File: config.mk
export PLATFORM = asap7
export DESIGN_NAME = dice_roll_ctrl
export DESIGN_NICKNAME = d
export VERILOG_FILES = /design/src/rtl/dice_roll_ctrl.sv
export SDC_FILE = /design/constraint.sdc
export NUM_CORES = 1
export LEC_CHECK = 0
export BUFFER_PORTS_ARGS = -buffer_cell BUFx2_ASAP7_75t_R
export CORE_AREA = 0.8 0.8 9.1 9.3
export CORNER = TC
export DETAILED_ROUTE_END_ITERATION = 10
export DIE_AREA = 0 0 9.9 10.1
export MAX_ROUTING_LAYER = M5
export SLEW_MARGIN = 20
export SYNTH_ARGS = -nofsm -noshare
export SYNTH_HDL_FRONTEND = slang
export SYNTH_SLANG_ARGS = --single-unit
File: constraint.sdc
# times in ps, capacitances in fF
create_clock -name clk -period 530 [get_ports clk]
set_input_delay 79.5 -clock clk [delete_from_list [all_inputs] [get_ports clk]]
set_output_delay 79.5 -clock clk [all_outputs]
set_load 1 [all_outputs]
File: src/rtl/dice_roll_ctrl.sv
// Two-player dice roll controller: round-robin grant, tick-paced roll animation,
// hold period and per-player saturating score accumulation.
module dice_roll_ctrl #(
  parameter int ROLL_TICKS = 8,
  parameter int HOLD_TICKS = 4
) (
  input  logic       clk,
  input  logic       rst,
  input  logic [1:0] btn_roll,
  input  logic       clr_scores,
  input  logic       tick,
  input  logic [2:0] numero_in,
  output logic [2:0] dado,
  output logic       rolling,
  output logic       done,
  output logic       player,
  output logic [7:0] score0,
  output logic [7:0] score1
);

  typedef enum logic [1:0] {IDLE, ROLL, HOLD} state_t;

  localparam logic [7:0] ROLL_MAX  = 8'(ROLL_TICKS);
  localparam logic [7:0] ROLL_LAST = 8'(ROLL_TICKS - 1);
  localparam logic [7:0] HOLD_LAST = 8'(HOLD_TICKS - 1);

  state_t     state_reg, state_next;
  logic [1:0] btn_prev_reg;
  logic [1:0] pend_reg, pend_next;
  logic [1:0] btn_edge;
  logic [7:0] cnt_reg;
  logic [2:0] dado_reg;
  logic       done_reg;
  logic       player_reg;
  logic       prio_reg;
  logic [7:0] score_reg [2];

  logic numero_valid;
  logic grant_valid;
  logic grant_id;
  logic final_tick;
  logic hold_last;

  assign numero_valid = (numero_in != 3'd0) && (numero_in != 3'd7);
  assign btn_edge     = btn_roll & ~btn_prev_reg;

  always_comb begin
    grant_valid = (state_reg == IDLE) && (pend_reg != 2'b00);
    grant_id    = (pend_reg == 2'b11) ? prio_reg : pend_reg[1];
    // A saturated counter still needs a valid value before the roll can end.
    final_tick  = (state_reg == ROLL) && tick && (cnt_reg >= ROLL_LAST) && numero_valid;
    hold_last   = (state_reg == HOLD) && tick && (cnt_reg == HOLD_LAST);
  end

  // State register
  always_ff @(posedge clk) begin
    if (rst) state_reg <= IDLE;
    else     state_reg <= state_next;
  end

  // Next-state logic
  always_comb begin
    state_next = state_reg;
    case (state_reg)
      IDLE:    if (grant_valid) state_next = ROLL;
      ROLL:    if (final_tick)  state_next = HOLD;
      HOLD:    if (hold_last)   state_next = IDLE;
      default: state_next = IDLE;
    endcase
  end

  // Output logic
  always_comb begin
    rolling = (state_reg == ROLL);
  end

  assign dado   = dado_reg;
  assign done   = done_reg;
  assign player = player_reg;
  assign score0 = score_reg[0];
  assign score1 = score_reg[1];

  always_ff @(posedge clk) begin
    if (rst) begin
      btn_prev_reg <= btn_roll;
      cnt_reg      <= 8'd0;
      dado_reg     <= 3'd0;
      done_reg     <= 1'b0;
      player_reg   <= 1'b0;
      prio_reg     <= 1'b0;
    end else begin
      btn_prev_reg <= btn_roll;
      done_reg     <= final_tick;
      case (state_reg)
        IDLE: begin
          if (grant_valid) begin
            player_reg <= grant_id;
            cnt_reg    <= 8'd0;
          end
        end
        ROLL: begin
          if (tick) begin
            if (numero_valid) dado_reg <= numero_in;
            if (final_tick)              cnt_reg <= 8'd0;
            else if (cnt_reg != ROLL_MAX) cnt_reg <= cnt_reg + 8'd1;
          end
        end
        HOLD: begin
          if (tick) begin
            if (hold_last) begin
              cnt_reg  <= 8'd0;
              prio_reg <= ~player_reg;
            end else begin
              cnt_reg <= cnt_reg + 8'd1;
            end
          end
        end
        default: cnt_reg <= 8'd0;
      endcase
    end
  end

  always_ff @(posedge clk) begin
    if (rst) pend_reg <= 2'b00;
    else     pend_reg <= pend_next;
  end

  generate
    for (genvar gi = 0; gi < 2; gi++) begin : g_player
      logic       ignore_edge;
      logic       clear_pend;
      logic [8:0] sum;
      logic [7:0] sum_sat;

      // The active player's own presses are dropped until its turn ends.
      assign ignore_edge   = (state_reg != IDLE) && (player_reg == 1'(gi));
      assign clear_pend    = grant_valid && (grant_id == 1'(gi));
      assign pend_next[gi] = (pend_reg[gi] && !clear_pend) || (btn_edge[gi] && !ignore_edge);

      assign sum     = {1'b0, score_reg[gi]} + {6'd0, numero_in};
      assign sum_sat = sum[8] ? 8'hFF : sum[7:0];

      always_ff @(posedge clk) begin
        if (rst || clr_scores)
          score_reg[gi] <= 8'd0;
        else if (final_tick && (player_reg == 1'(gi)))
          score_reg[gi] <= sum_sat;
      end
    end
  endgenerate

endmodule
-- After elaboration in Yosys (flattened, before gate mapping)
Memory sizes are Yosys's and may differ from the RTL's.
Index checks and enable logic that the tools add are counted.
- flip-flop bits (word level): 20
- RAM bits: 16
- input port bits: 9
- output and inout port bits: 22
- word-level logic and storage cells: 88
- memories kept: 1
- add/subtract/negate cells: 3
- $lt $le $gt $ge: 1
- equality and inequality tests: 12
- multiplexer cells: 24
- bitwise logic cells: 6
- reduce and logical (&&, ||, !) cells: 33
- memories (name ; depth ; width ; rd ports ; clocked after Yosys merged registers in ; write ports ; RTL line ; RTL):
    score_reg ; 2 ; 8 ; 2 ; 0 ; 2 ; 36 ; logic [7:0] score_reg [2];
- operator list (kind ; number):
    $mux 8 ; 10
    $pmux 8 s3 ; 1
    $add 8x3->9 ; 2
    $logic_and 1x1->1 ; 17
    $mux 1 ; 9
    $reduce_and 3->1 ; 3
    $add 8x1->8 const B ; 1
    $eq 8x2->1 const B ; 1
    $ge 8x3->1 const B ; 1
    $ne 2x2->1 const B ; 4
    $ne 8x4->1 const B ; 1
    $mux 2 ; 3
    $pmux 2 s3 ; 1
    $eq 2x2->1 const B ; 2
    $logic_not 1->1 ; 4
    $reduce_and 4->1 ; 1
    $reduce_bool 2->1 ; 2
    $logic_or 1x1->1 ; 3
    $ne 3x1->1 const B ; 1
    $ne 3x3->1 const B ; 1
    $reduce_bool 3->1 ; 1
    $and 2x2->2 ; 1
    $eq 2x1->1 const B ; 1
    $logic_not 2->1 ; 1
    5 further kinds ; 7

-- Depth between registers and ports, before layout
Gate-level depths: netlist (run 1).
- depth after elaboration: 9
- mapped depth: 9
- depth with buffers taken out: 9

-- Least setup slack after synthesis (run 1)
OpenSTA, ideal clock, no wires.
- path type: input -> register
- from: input port numero_in[0]
- to: memory score_reg[1][5]
- setup time: 20.0 ps
- arrival time: 310.6 ps
- data required time: 510.0 ps
- setup slack: 199.4 ps
- stages on the path: 9
- path buffers: 1
- path through: BUFx6f NAND2x1 FAx1 INVx1 MAJx2 OR5x1 NOR2x1 OA21x2 AO21x1
- RTL lines (item ; RTL line ; RTL):
    start, declared ; 12 ; input logic [2:0] numero_in,
    end, declared ; 36 ;

-- Worst setup path after layout (run 1)
- from: register state_reg[1]
- to: register cnt_reg[7]
- word-level cells in the longest chain between the ends: 7
- ends and longest elaborated chain (item ; RTL line ; RTL):
    start, declared ; 27 ; state_t state_reg, state_next;
    start signal, assigned ; 58 ; else state_reg <= state_next;
    $eq 2x1->1 ; 51, 94 ;
    $logic_and 1x1->1 (3 in a row) ; 51 ; final_tick = (state_reg == ROLL) && tick && (cnt_reg >= ROLL_LAST) && numero_valid;
    $mux 8 ; 104 ; if (final_tick) cnt_reg <= 8'd0;
    $mux 8 ; 102 ; if (tick) begin
    $pmux 8 s3 ; 94 ; case (state_reg)
    end signal, assigned ; 105 ; else if (cnt_reg != ROLL_MAX) cnt_reg <= cnt_reg + 8'd1;
    end signal, assigned ; 114 ; cnt_reg <= cnt_reg + 8'd1;
    end, declared ; 31 ; logic [7:0] cnt_reg;
Several ways; a longest one is shown, not always the timed one. The select of a mux whose other input is x is not followed.
A chain may end at the register's enable or synchronous reset.

==> impl_metrics.csv, run 1 <==
group,metric,value,unit
floorplan,die_x,9.90,µm
detailed_routing,wl_m2,220,µm
logic_synthesis,synth-seq-cells,36,
clocking,clk_pin_slew,33,ps
logic_synthesis,synth_top_area_frac,0.364,
timing,slew-limit-headroom,0.580,
logic_synthesis,yosysSeqAreaShare,0.364,
critical_path,crit_path_end_kind,"register",
placement,io_buffers,30,
detailed_routing,wl_per_cell,1.56,µm
grt,groute.usage.overall,0.0889,
cells_and_area,finalNonFillerCells,333,
clocking,cts_buffers,5,
critical_path,start_kind,"register",
logic_synthesis,yosysWarnings,1,
logic_synthesis,synthFlopType,"DFFHQNx1",
power,pwr_density_cell,4700,nW/µm²
timing,post-route-period-util,0.614,
power,peakVddDrop,0.998,mV
detailed_routing,post-route-drc-count,0,
grt,grt_pass1_wl,888,µm
grt,grt_pass1_vias,2028,
critical_path,timing.critical_path.buf_inv,1,
critical_path,critical_path.max_stage_delay,75,ps
detailed_routing,drtPass1Iterations,2,
job,drv_cap,0,
power,p_leak,0.0302,µW
grt,grt_max_degree,23,
detailed_routing,vias,2131,
logic_synthesis,syn_nets,251,
grt,grt_overflow,0,
logic_synthesis,postSynthAreaPerCell,0.121,µm²
critical_path,critical_path.top_delay_family,"compound AO/OA/AOI/OAI gates",
clocking,postCtsSetupRepairBufs,0,
critical_path,cp_data_arrival_time,376,ps
clocking,clock_sinks,36,
timing,finClkSkew,4.92,ps
placement,hpwlAfterDp,404,µm
logic_synthesis,synth_cells,239,
placement,placedCellCount,325,
cells_and_area,num_antenna_cells,0,
floorplan,start_util,0.417,
critical_path,critPathKind,"register to register",
cells_and_area,area_growth,14.8,%
clocking,ctsResizeCount,0,
detailed_routing,totalWireLength,520,µm
critical_path,crit_path_top_delay_cell,"DFFHQNx1",
critical_path,crit_fanout,10,
detailed_routing,topRoutingLayerUsed,"M5",
cells_and_area,largest_reg_flops,16,
floorplan,boundaryPins,31,
outcome,status,"complete, no violations",
timing,finalSetupViolations,0,
cells_and_area,finalNetCount,282,
logic_synthesis,synth_area,28.9,µm²
cells_and_area,drive_gt1_frac,0.314,
clocking,cts_hold_buf,0,
floorplan,dieHeight,10.1,µm
power,p_total,156,µW
logic_synthesis,synth.distinct_cells,33,
timing,hold_viol,0,
detailed_routing,m3_wirelength,246,µm
logic_synthesis,synth.area.top_cells,"DFFHQNx1, AO21x1, INVx1",
timing,fmax,3.07,GHz
critical_path,path_cells,"INVx1, OR5x1, OA21x2, AO21x2, OA211x2, AO221x2",
clocking,cts_tree,"done",
clocking,cts_root_buf,"BUFx2",
clocking,clk_path_buf_depth,2,
min_path,hold_path_class,"input pin to register",
detailed_routing,ant_nets,0,
placement,finalWeightedCongestion,0.589,
floorplan,core-area,69.2,µm²
clocking,htree_levels,2,
timing,min_period,326,ps
critical_path,crit_required,580,ps
detailed_routing,vias_per_cell,6.40,
logic_synthesis,async_reset_ff_frac,0,
timing,drv_slew,0,
floorplan,rows,31,
detailed_routing,drt-initial-drc-count,57,
timing,rsz0062_at_grt,"false",
timing,worstMarginPinSlew,134,ps
clocking,clk_latency,52,ps
floorplan,dieArea,100,µm²
detailed_routing,wl_m4,30,µm
timing,setup-tns-final,0,ps
logic_synthesis,yosysTopAreaCell,"DFFHQNx1",
[layout make-up]
type	count	area, µm²
multi-input cells	151	15.7
flip-flops and latches	36	10.5
inverters	46	2.01
repair buffers	30	2.19
clock buffers	8	0.889
fillers	423	36.0
well taps	62	1.81
[logic make-up (layout without fill, tap and decap cells)]
group	after synthesis	in the layout	share of synthesized area
AOI/OAI and AO/OA	78	78	0.293
and+or+nand+nor	68	68	0.220
buffers and inverters	52	84	0.0915
DFF	36	36	0.364
adders and majority gates	4	4	0.0258
xor gates and xnor gates	1	1	0.00556
[per-layer routing]
metal,global-route usage,up-vias
M1,-,884
M2,0.160,1136
M3,0.129,87
M4,0.0203,24
M5,0.0245,0
M6,-,0
M7,-,-
[worst register-to-register path: stages (launching register included)]
cell and delay, ps:
DFFHQNx1 75, INVx1 23, OR5x1 73, OA21x2 40, AO21x2 36, OA211x2 42, AO221x2 35
[Yosys cell counts (2+ instances only)]
master,instances
OAI21x1,5
INVx1,46
NAND2x1,10
AND5x1,3
AND4x1,4
OR5x1,2
OR3x1,10
AND3x1,7
FAx1,3
BUFx2,3
AOI21x1,6
AND2x2,12
OA211x2,14
AO22x1,5
AO32x1,7
DFFHQNx1,36
OA21x2,11
OR4x1,2
AO21x1,25
NOR2x1,11
OR2x2,4
BUFx6f,2
[layout by cell type, fill, tap and decap left out, types with 4 or more instances in the layout]
| master | Yosys | final |
|---|---|---|
| DFFHQNx1 | 36 | 36 |
| OR3x1 | 10 | 10 |
| NOR2x1 | 11 | 11 |
| AO21x1 | 25 | 25 |
| AND2x2 | 12 | 12 |
| AO22x1 | 5 | 5 |
| NAND2x1 | 10 | 10 |
| OA211x2 | 14 | 14 |
| OAI21x1 | 5 | 5 |
| AND3x1 | 7 | 7 |
| BUFx2 | 3 | 35 |
| OR2x2 | 4 | 4 |
| AOI21x1 | 6 | 6 |
| AO32x1 | 7 | 7 |
| INVx1 | 46 | 46 |
| AND4x1 | 4 | 4 |
| OA21x2 | 11 | 11 |
[metrics by stage]
step,util,area [µm²],hold WS [ps],setup WS (ps)
after CTS,0.479,33.1,23.8,205
after global placement,0.466,32.2,55.2,158
after floorplan,-,28.9,52.9,199
after global routing,0.479,33.1,19.7,191
final,0.479,33.1,25.0,205
after detailed placement,0.466,32.2,56.0,155
[report_power, final]
part | internal, µW | leakage [µW] | switching (µW) | total (µW)
Clock | 28.7 | 0.00109 | 26.6 | 55.3
Combinational | 8.17 | 0.0212 | 9.29 | 17.5
Sequential | 81.3 | 0.00792 | 1.58 | 82.9
Total | 118 | 0.0302 | 37.5 | 156
[path summary, 6_finish.rpt]
check                  start         endpoint  slack (ps)  cells after the start
max             state_reg[1]       cnt_reg[7]         205                      6
min              btn_roll[0]  btn_prev_reg[0]          25                      1
min reg2reg  score_reg[1][6]  score_reg[1][6]          55                      1
max reg2reg     state_reg[1]       cnt_reg[7]         205                      6
Power figures use the tool's default switching activity.
==> run 2: changes to the inputs <==
--- a/config.mk
+++ b/config.mk
@@ -11,6 +11,7 @@
 export DETAILED_ROUTE_END_ITERATION = 10
 export DIE_AREA = 0 0 9.9 10.1
 export MAX_ROUTING_LAYER = M5
+export PLACE_DENSITY = 0.66
 export SLEW_MARGIN = 20
 export SYNTH_ARGS = -nofsm -noshare
 export SYNTH_HDL_FRONTEND = slang
==> constraint.sdc (replaced) <==
# times in ps, capacitances in fF
create_clock -name clk -period 280 [get_ports clk]
set_input_delay 42 -clock clk [delete_from_list [all_inputs] [get_ports clk]]
set_output_delay 42 -clock clk [all_outputs]
set_load 1 [all_outputs]
==> impl_metrics.csv, run 2 (same netlist as run 1, synthesis figures left out) <==
group,metric,value,unit
cells_and_area,num_antenna_cells,0,
detailed_routing,topRoutingLayerUsed,"M5",
clocking,cts_buffers,5,
floorplan,die_x,9.90,µm
detailed_routing,vias,2280,
floorplan,rows,31,
clocking,cts_tree,"done",
power,peakVddDrop,2.41,mV
timing,rsz0062_at_grt,"true",
detailed_routing,ant_nets,0,
power,p_total,280,µW
cells_and_area,multi_input_area,15.9,µm²
timing,fmax,3.48,GHz
clocking,clk_latency,52,ps
timing,slew-limit-headroom,0.582,
min_path,whs_endpoint,"btn_prev_reg[0]",
clocking,clock_sinks,36,
detailed_routing,wl_per_cell,1.52,µm
min_path,hold_depth,3,
clocking,clk_pin_slew,34,ps
outcome,violations,"setup timing",
grt,grt_pass1_wl,942,µm
detailed_routing,vias_per_cell,6.16,
placement,finalWeightedCongestion,0.639,
critical_path,critPathKind,"register to register",
cells_and_area,area_growth,26.2,%
clocking,clk_path_buf_depth,2,
critical_path,crit_path_end_kind,"register",
timing,worstMarginPinSlew,134,ps
cells_and_area,nFillCells,407,
timing,min_period,287,ps
detailed_routing,drtPass1Iterations,4,
floorplan,core-area,69.2,µm²
cells_and_area,layout_common_cells,"INVx1, BUFx2, DFFHQNx1",
power,p_leak,0.0369,µW
critical_path,r2r_cells,9,
critical_path,crit_required,321,ps
detailed_routing,wl_m4,33,µm
min_path,hold_path_class,"input pin to register",
placement,io_buffers,30,
floorplan,dieHeight,10.1,µm
floorplan,boundaryPins,31,
floorplan,dieArea,100,µm²
timing,finalSetupViolations,4,
job,drv_cap,0,
critical_path,crit_fanout,6,
grt,groute.usage.overall,0.0929,
cells_and_area,mostFrequentLayoutCell,"INVx1",
timing,drv_slew,0,
detailed_routing,wl_m2,226,µm
critical_path,regToRegEndpoint,"score_reg[1][4]",
floorplan,start_util,0.417,
min_path,worstHoldStart,"btn_roll[0]",
cells_and_area,finalNetCount,319,
power,pwr_density_cell,7680,nW/µm²
outcome,status,"finished, violations left",
critical_path,cp_data_arrival_time,328,ps
timing,finClkSkew,4.43,ps
critical_path,r2r_setup_slack,-7,ps
clocking,htree_levels,2,
detailed_routing,drt-initial-drc-count,79,
clocking,cts_root_buf,"BUFx2",
timing,hold_viol,0,
timing,timing.final.ws_setup,-7.47,ps
cells_and_area,largest_reg_flops,16,
cells_and_area,register_area,10.5,µm²
grt,grt_overflow,0,
timing,setup-tns-final,-19.6,ps
timing,post-route-period-util,1.03,
critical_path,rr_startpoint,"score_reg[1][0]",
detailed_routing,m3_wirelength,285,µm
critical_path,start_kind,"register",
detailed_routing,totalWireLength,562,µm
cells_and_area,drive_gt1_frac,0.409,
placement,hpwlAfterDp,417,µm
detailed_routing,post-route-drc-count,0,
grt,grt_max_degree,23,
grt,grt_pass1_vias,2249,
run 2: cell types whose count changed in the layout (fill, tap and decap cells not counted):
cell    previous run  this run
AO21x2             1         2
BUFx3              0        30
AND3x1             7         6
AND2x2            12        10
INVx2              0         1
BUFx2             35        41
BUFx10             2         0
NOR2x1            11        10
AND2x4             0         2
AND3x2             0         1
BUFx6f             0         3
NOR2x2             0         1
INVx1             46        45
AO21x1            25        24
run 2: final cells by class:
| cell class | instances | share of cell area |
|---|---|---|
| well taps | 62 | 0.0496 |
| repair buffers | 67 | 0.152 |
| flip-flops and latches | 36 | 0.288 |
| multi-input cells | 151 | 0.437 |
| clock buffers | 8 | 0.0172 |
| inverters | 46 | 0.0556 |
run 2: critical path: stages (launching register included):
cell and delay (ps):
DFFHQNx1 63, INVx2 14, NAND2x1 12, FAx1 21, INVx1 16, MAJx2 32
OR5x1 51, NOR2x2 23, AO21x1 20, AO22x1 21
run 2: timing repair:
action,in CTS,in global routing
gates resized for setup,2,2
hold buffers,2,2
setup buffers,1,6
endpoints found under the setup margin,5,19
hold endpoints to repair,2,2
pin swaps,1,10
run 2: metal layers:
layer,track usage,vias up
M7,-,-
M6,-,0
M5,0.0206,0
M4,0.0215,22
M3,0.152,85
M2,0.152,1215
M1,-,958
run 2: where the power goes:
group          internal (µW)  switching [µW]
clock                   31.6            50.7
sequential               154            2.15
combinational           21.3            20.1
run 2: metrics by stage:
stage,setup WS (ps),utilization,instances,hold WS [ps],area (µm²)
floorplan,-10.9,-,239,31.4,28.9
global placement,-18.5,0.502,351,48.9,34.7
detailed placement,-23.2,0.502,351,48.9,34.7
CTS,-5.96,0.515,362,2.22,35.6
global route,-19.8,0.527,370,16.7,36.4
finish,-7.47,0.527,370,20.9,36.4
run 2: how the worst max path moves through the flow:
stage | start | end | slack (ps) | depth (start not counted)
after detailed placement | numero_in[1] | score_reg[1][5] | -23 | 9
final | score_reg[1][0] | score_reg[1][4] | -7 | 9
after global placement | numero_in[1] | score_reg[1][5] | -19 | 9
after global routing | score_reg[1][0] | score_reg[1][5] | -20 | 9
after floorplan | score_reg[1][0] | score_reg[1][5] | -11 | 9
after CTS | score_reg[1][0] | score_reg[1][4] | -6 | 9
==> run 3: changes to the inputs <==
==> constraint.sdc (replaced) <==
# times in ps, capacitances in fF
create_clock -name clk -period 280 [get_ports clk]
set_input_delay 14 -clock clk [delete_from_list [all_inputs] [get_ports clk]]
set_output_delay 14 -clock clk [all_outputs]
set_load 1 [all_outputs]
==> impl_metrics.csv, run 3 (same netlist as run 1, synthesis figures left out) <==
group,metric,value,unit
floorplan,dieHeight,10.1,µm
clocking,clk_path_buf_depth,2,
cells_and_area,layout_common_cells,"INVx1, BUFx2, DFFHQNx1",
grt,grt_overflow,0,
detailed_routing,wl_m2,228,µm
clocking,clk_pin_slew,33,ps
cells_and_area,num_antenna_cells,0,
timing,finClkSkew,4.55,ps
clocking,cts_root_buf,"BUFx2",
timing,slew-limit-headroom,0.592,
clocking,cts_tree,"done",
floorplan,core-area,69.2,µm²
critical_path,crit_path_end_kind,"register",
placement,hpwlAfterDp,425,µm
critical_path,critPathKind,"register to register",
cells_and_area,mostFrequentLayoutCell,"INVx1",
min_path,hold_path_class,"input pin to register",
timing,hold_viol,0,
cells_and_area,area_growth,28.1,%
detailed_routing,ant_nets,0,
critical_path,cp_data_arrival_time,322,ps
power,peakVddDrop,2.59,mV
critical_path,crit_fanout,6,
clocking,htree_levels,2,
grt,groute.usage.overall,0.0908,
clocking,clock_sinks,36,
cells_and_area,largest_reg_flops,16,
detailed_routing,wl_m4,36,µm
detailed_routing,post-route-drc-count,0,
power,p_total,284,µW
detailed_routing,drt-initial-drc-count,58,
cells_and_area,finalNetCount,325,
critical_path,crit_required,321,ps
detailed_routing,totalWireLength,556,µm
timing,worstMarginPinSlew,131,ps
timing,min_period,282,ps
power,p_leak,0.0376,µW
timing,drv_slew,0,
cells_and_area,stdcell_area,37.0,µm²
floorplan,dieArea,100,µm²
detailed_routing,m3_wirelength,270,µm
timing,rsz0062_at_grt,"true",
floorplan,boundaryPins,31,
clocking,clk_latency,51,ps
grt,grt_max_degree,23,
critical_path,start_kind,"register",
grt,grt_pass1_vias,2185,
floorplan,start_util,0.417,
timing,post-route-period-util,1.01,
detailed_routing,wl_per_cell,1.48,µm
timing,timing.final.ws_setup,-1.84,ps
power,pwr_density_cell,7700,nW/µm²
placement,place_ws,-12.3,ps
outcome,status,"finished, violations left",
detailed_routing,vias_per_cell,6.11,
timing,finalSetupViolations,2,
outcome,violations,"setup timing",
clocking,cts_buffers,5,
placement,finalWeightedCongestion,0.607,
grt,grt_pass1_wl,906,µm
placement,io_buffers,30,
detailed_routing,drtPass1Iterations,4,
placement,place_area,34.7,µm²
floorplan,rows,31,
detailed_routing,vias,2293,
job,drv_cap,0,
timing,fmax,3.55,GHz
timing,setup-tns-final,-3.66,ps
timing,hold_ws,5.97,ps
cells_and_area,drive_gt1_frac,0.422,
floorplan,die_x,9.90,µm
## run 3: per-stage QoR
step / std cells / utilization
CTS: 367 / 0.521
finish: 375 / 0.534
global placement: 352 / 0.502
detailed placement: 352 / 0.502
global route: 375 / 0.534
floorplan: 239 / -
## run 3: where the power goes
group,total [µW],internal (µW),switching [µW]
clock,85.3,36.7,48.6
combinational,43.5,22.3,21.1
sequential,156,154,1.70
## run 3: routing by layer
layer | global-route usage | vias to the layer above | share of wire
M1 | - | 969 | -
M2 | 0.150 | 1199 | 0.41
M3 | 0.146 | 100 | 0.49
M4 | 0.0223 | 25 | 0.065
M5 | 0.0202 | 0 | 0.036
M6 | - | 0 | 0
M7 | - | - | 0
## run 3: worst max-delay path, stage by stage (launching register included)
cell and delay, ps:
DFFHQNx1 62, INVx2 14, NAND2x1 12, FAx1 22, INVx1 16, MAJx2 30, OR5x1 50, NOR2x2 24
OA21x2 26, AO21x1 15
## run 3: cell type report
cell class | count | area, µm²
Multi-Input combinational cell | 151 | 16.0
Clock buffer | 7 | 0.642
Fill cell | 429 | 32.2
Tap cell | 62 | 1.81
Inverter | 46 | 2.03
Timing Repair Buffer | 73 | 5.95
Sequential cell | 36 | 10.5
## run 3: repair_timing
action | in CTS | in global routing
endpoints found under the setup margin | 4 | 12
hold buffers | 7 | 1
pin swaps | 1 | 8
endpoints found under the hold margin | 3 | 1
setup buffers | 1 | 7
resized for setup | 1 | 3
## run 3: final timing paths
path	startpoint	endpoint	slack (ps)	cells past startpoint
setup / recovery	score_reg[1][0]	score_reg[1][5]	-2	9
hold / removal	clr_scores	score_reg[0][7]	6	3
setup reg to reg	score_reg[1][0]	score_reg[1][5]	-2	9
hold reg to reg	score_reg[1][6]	score_reg[1][6]	56	1
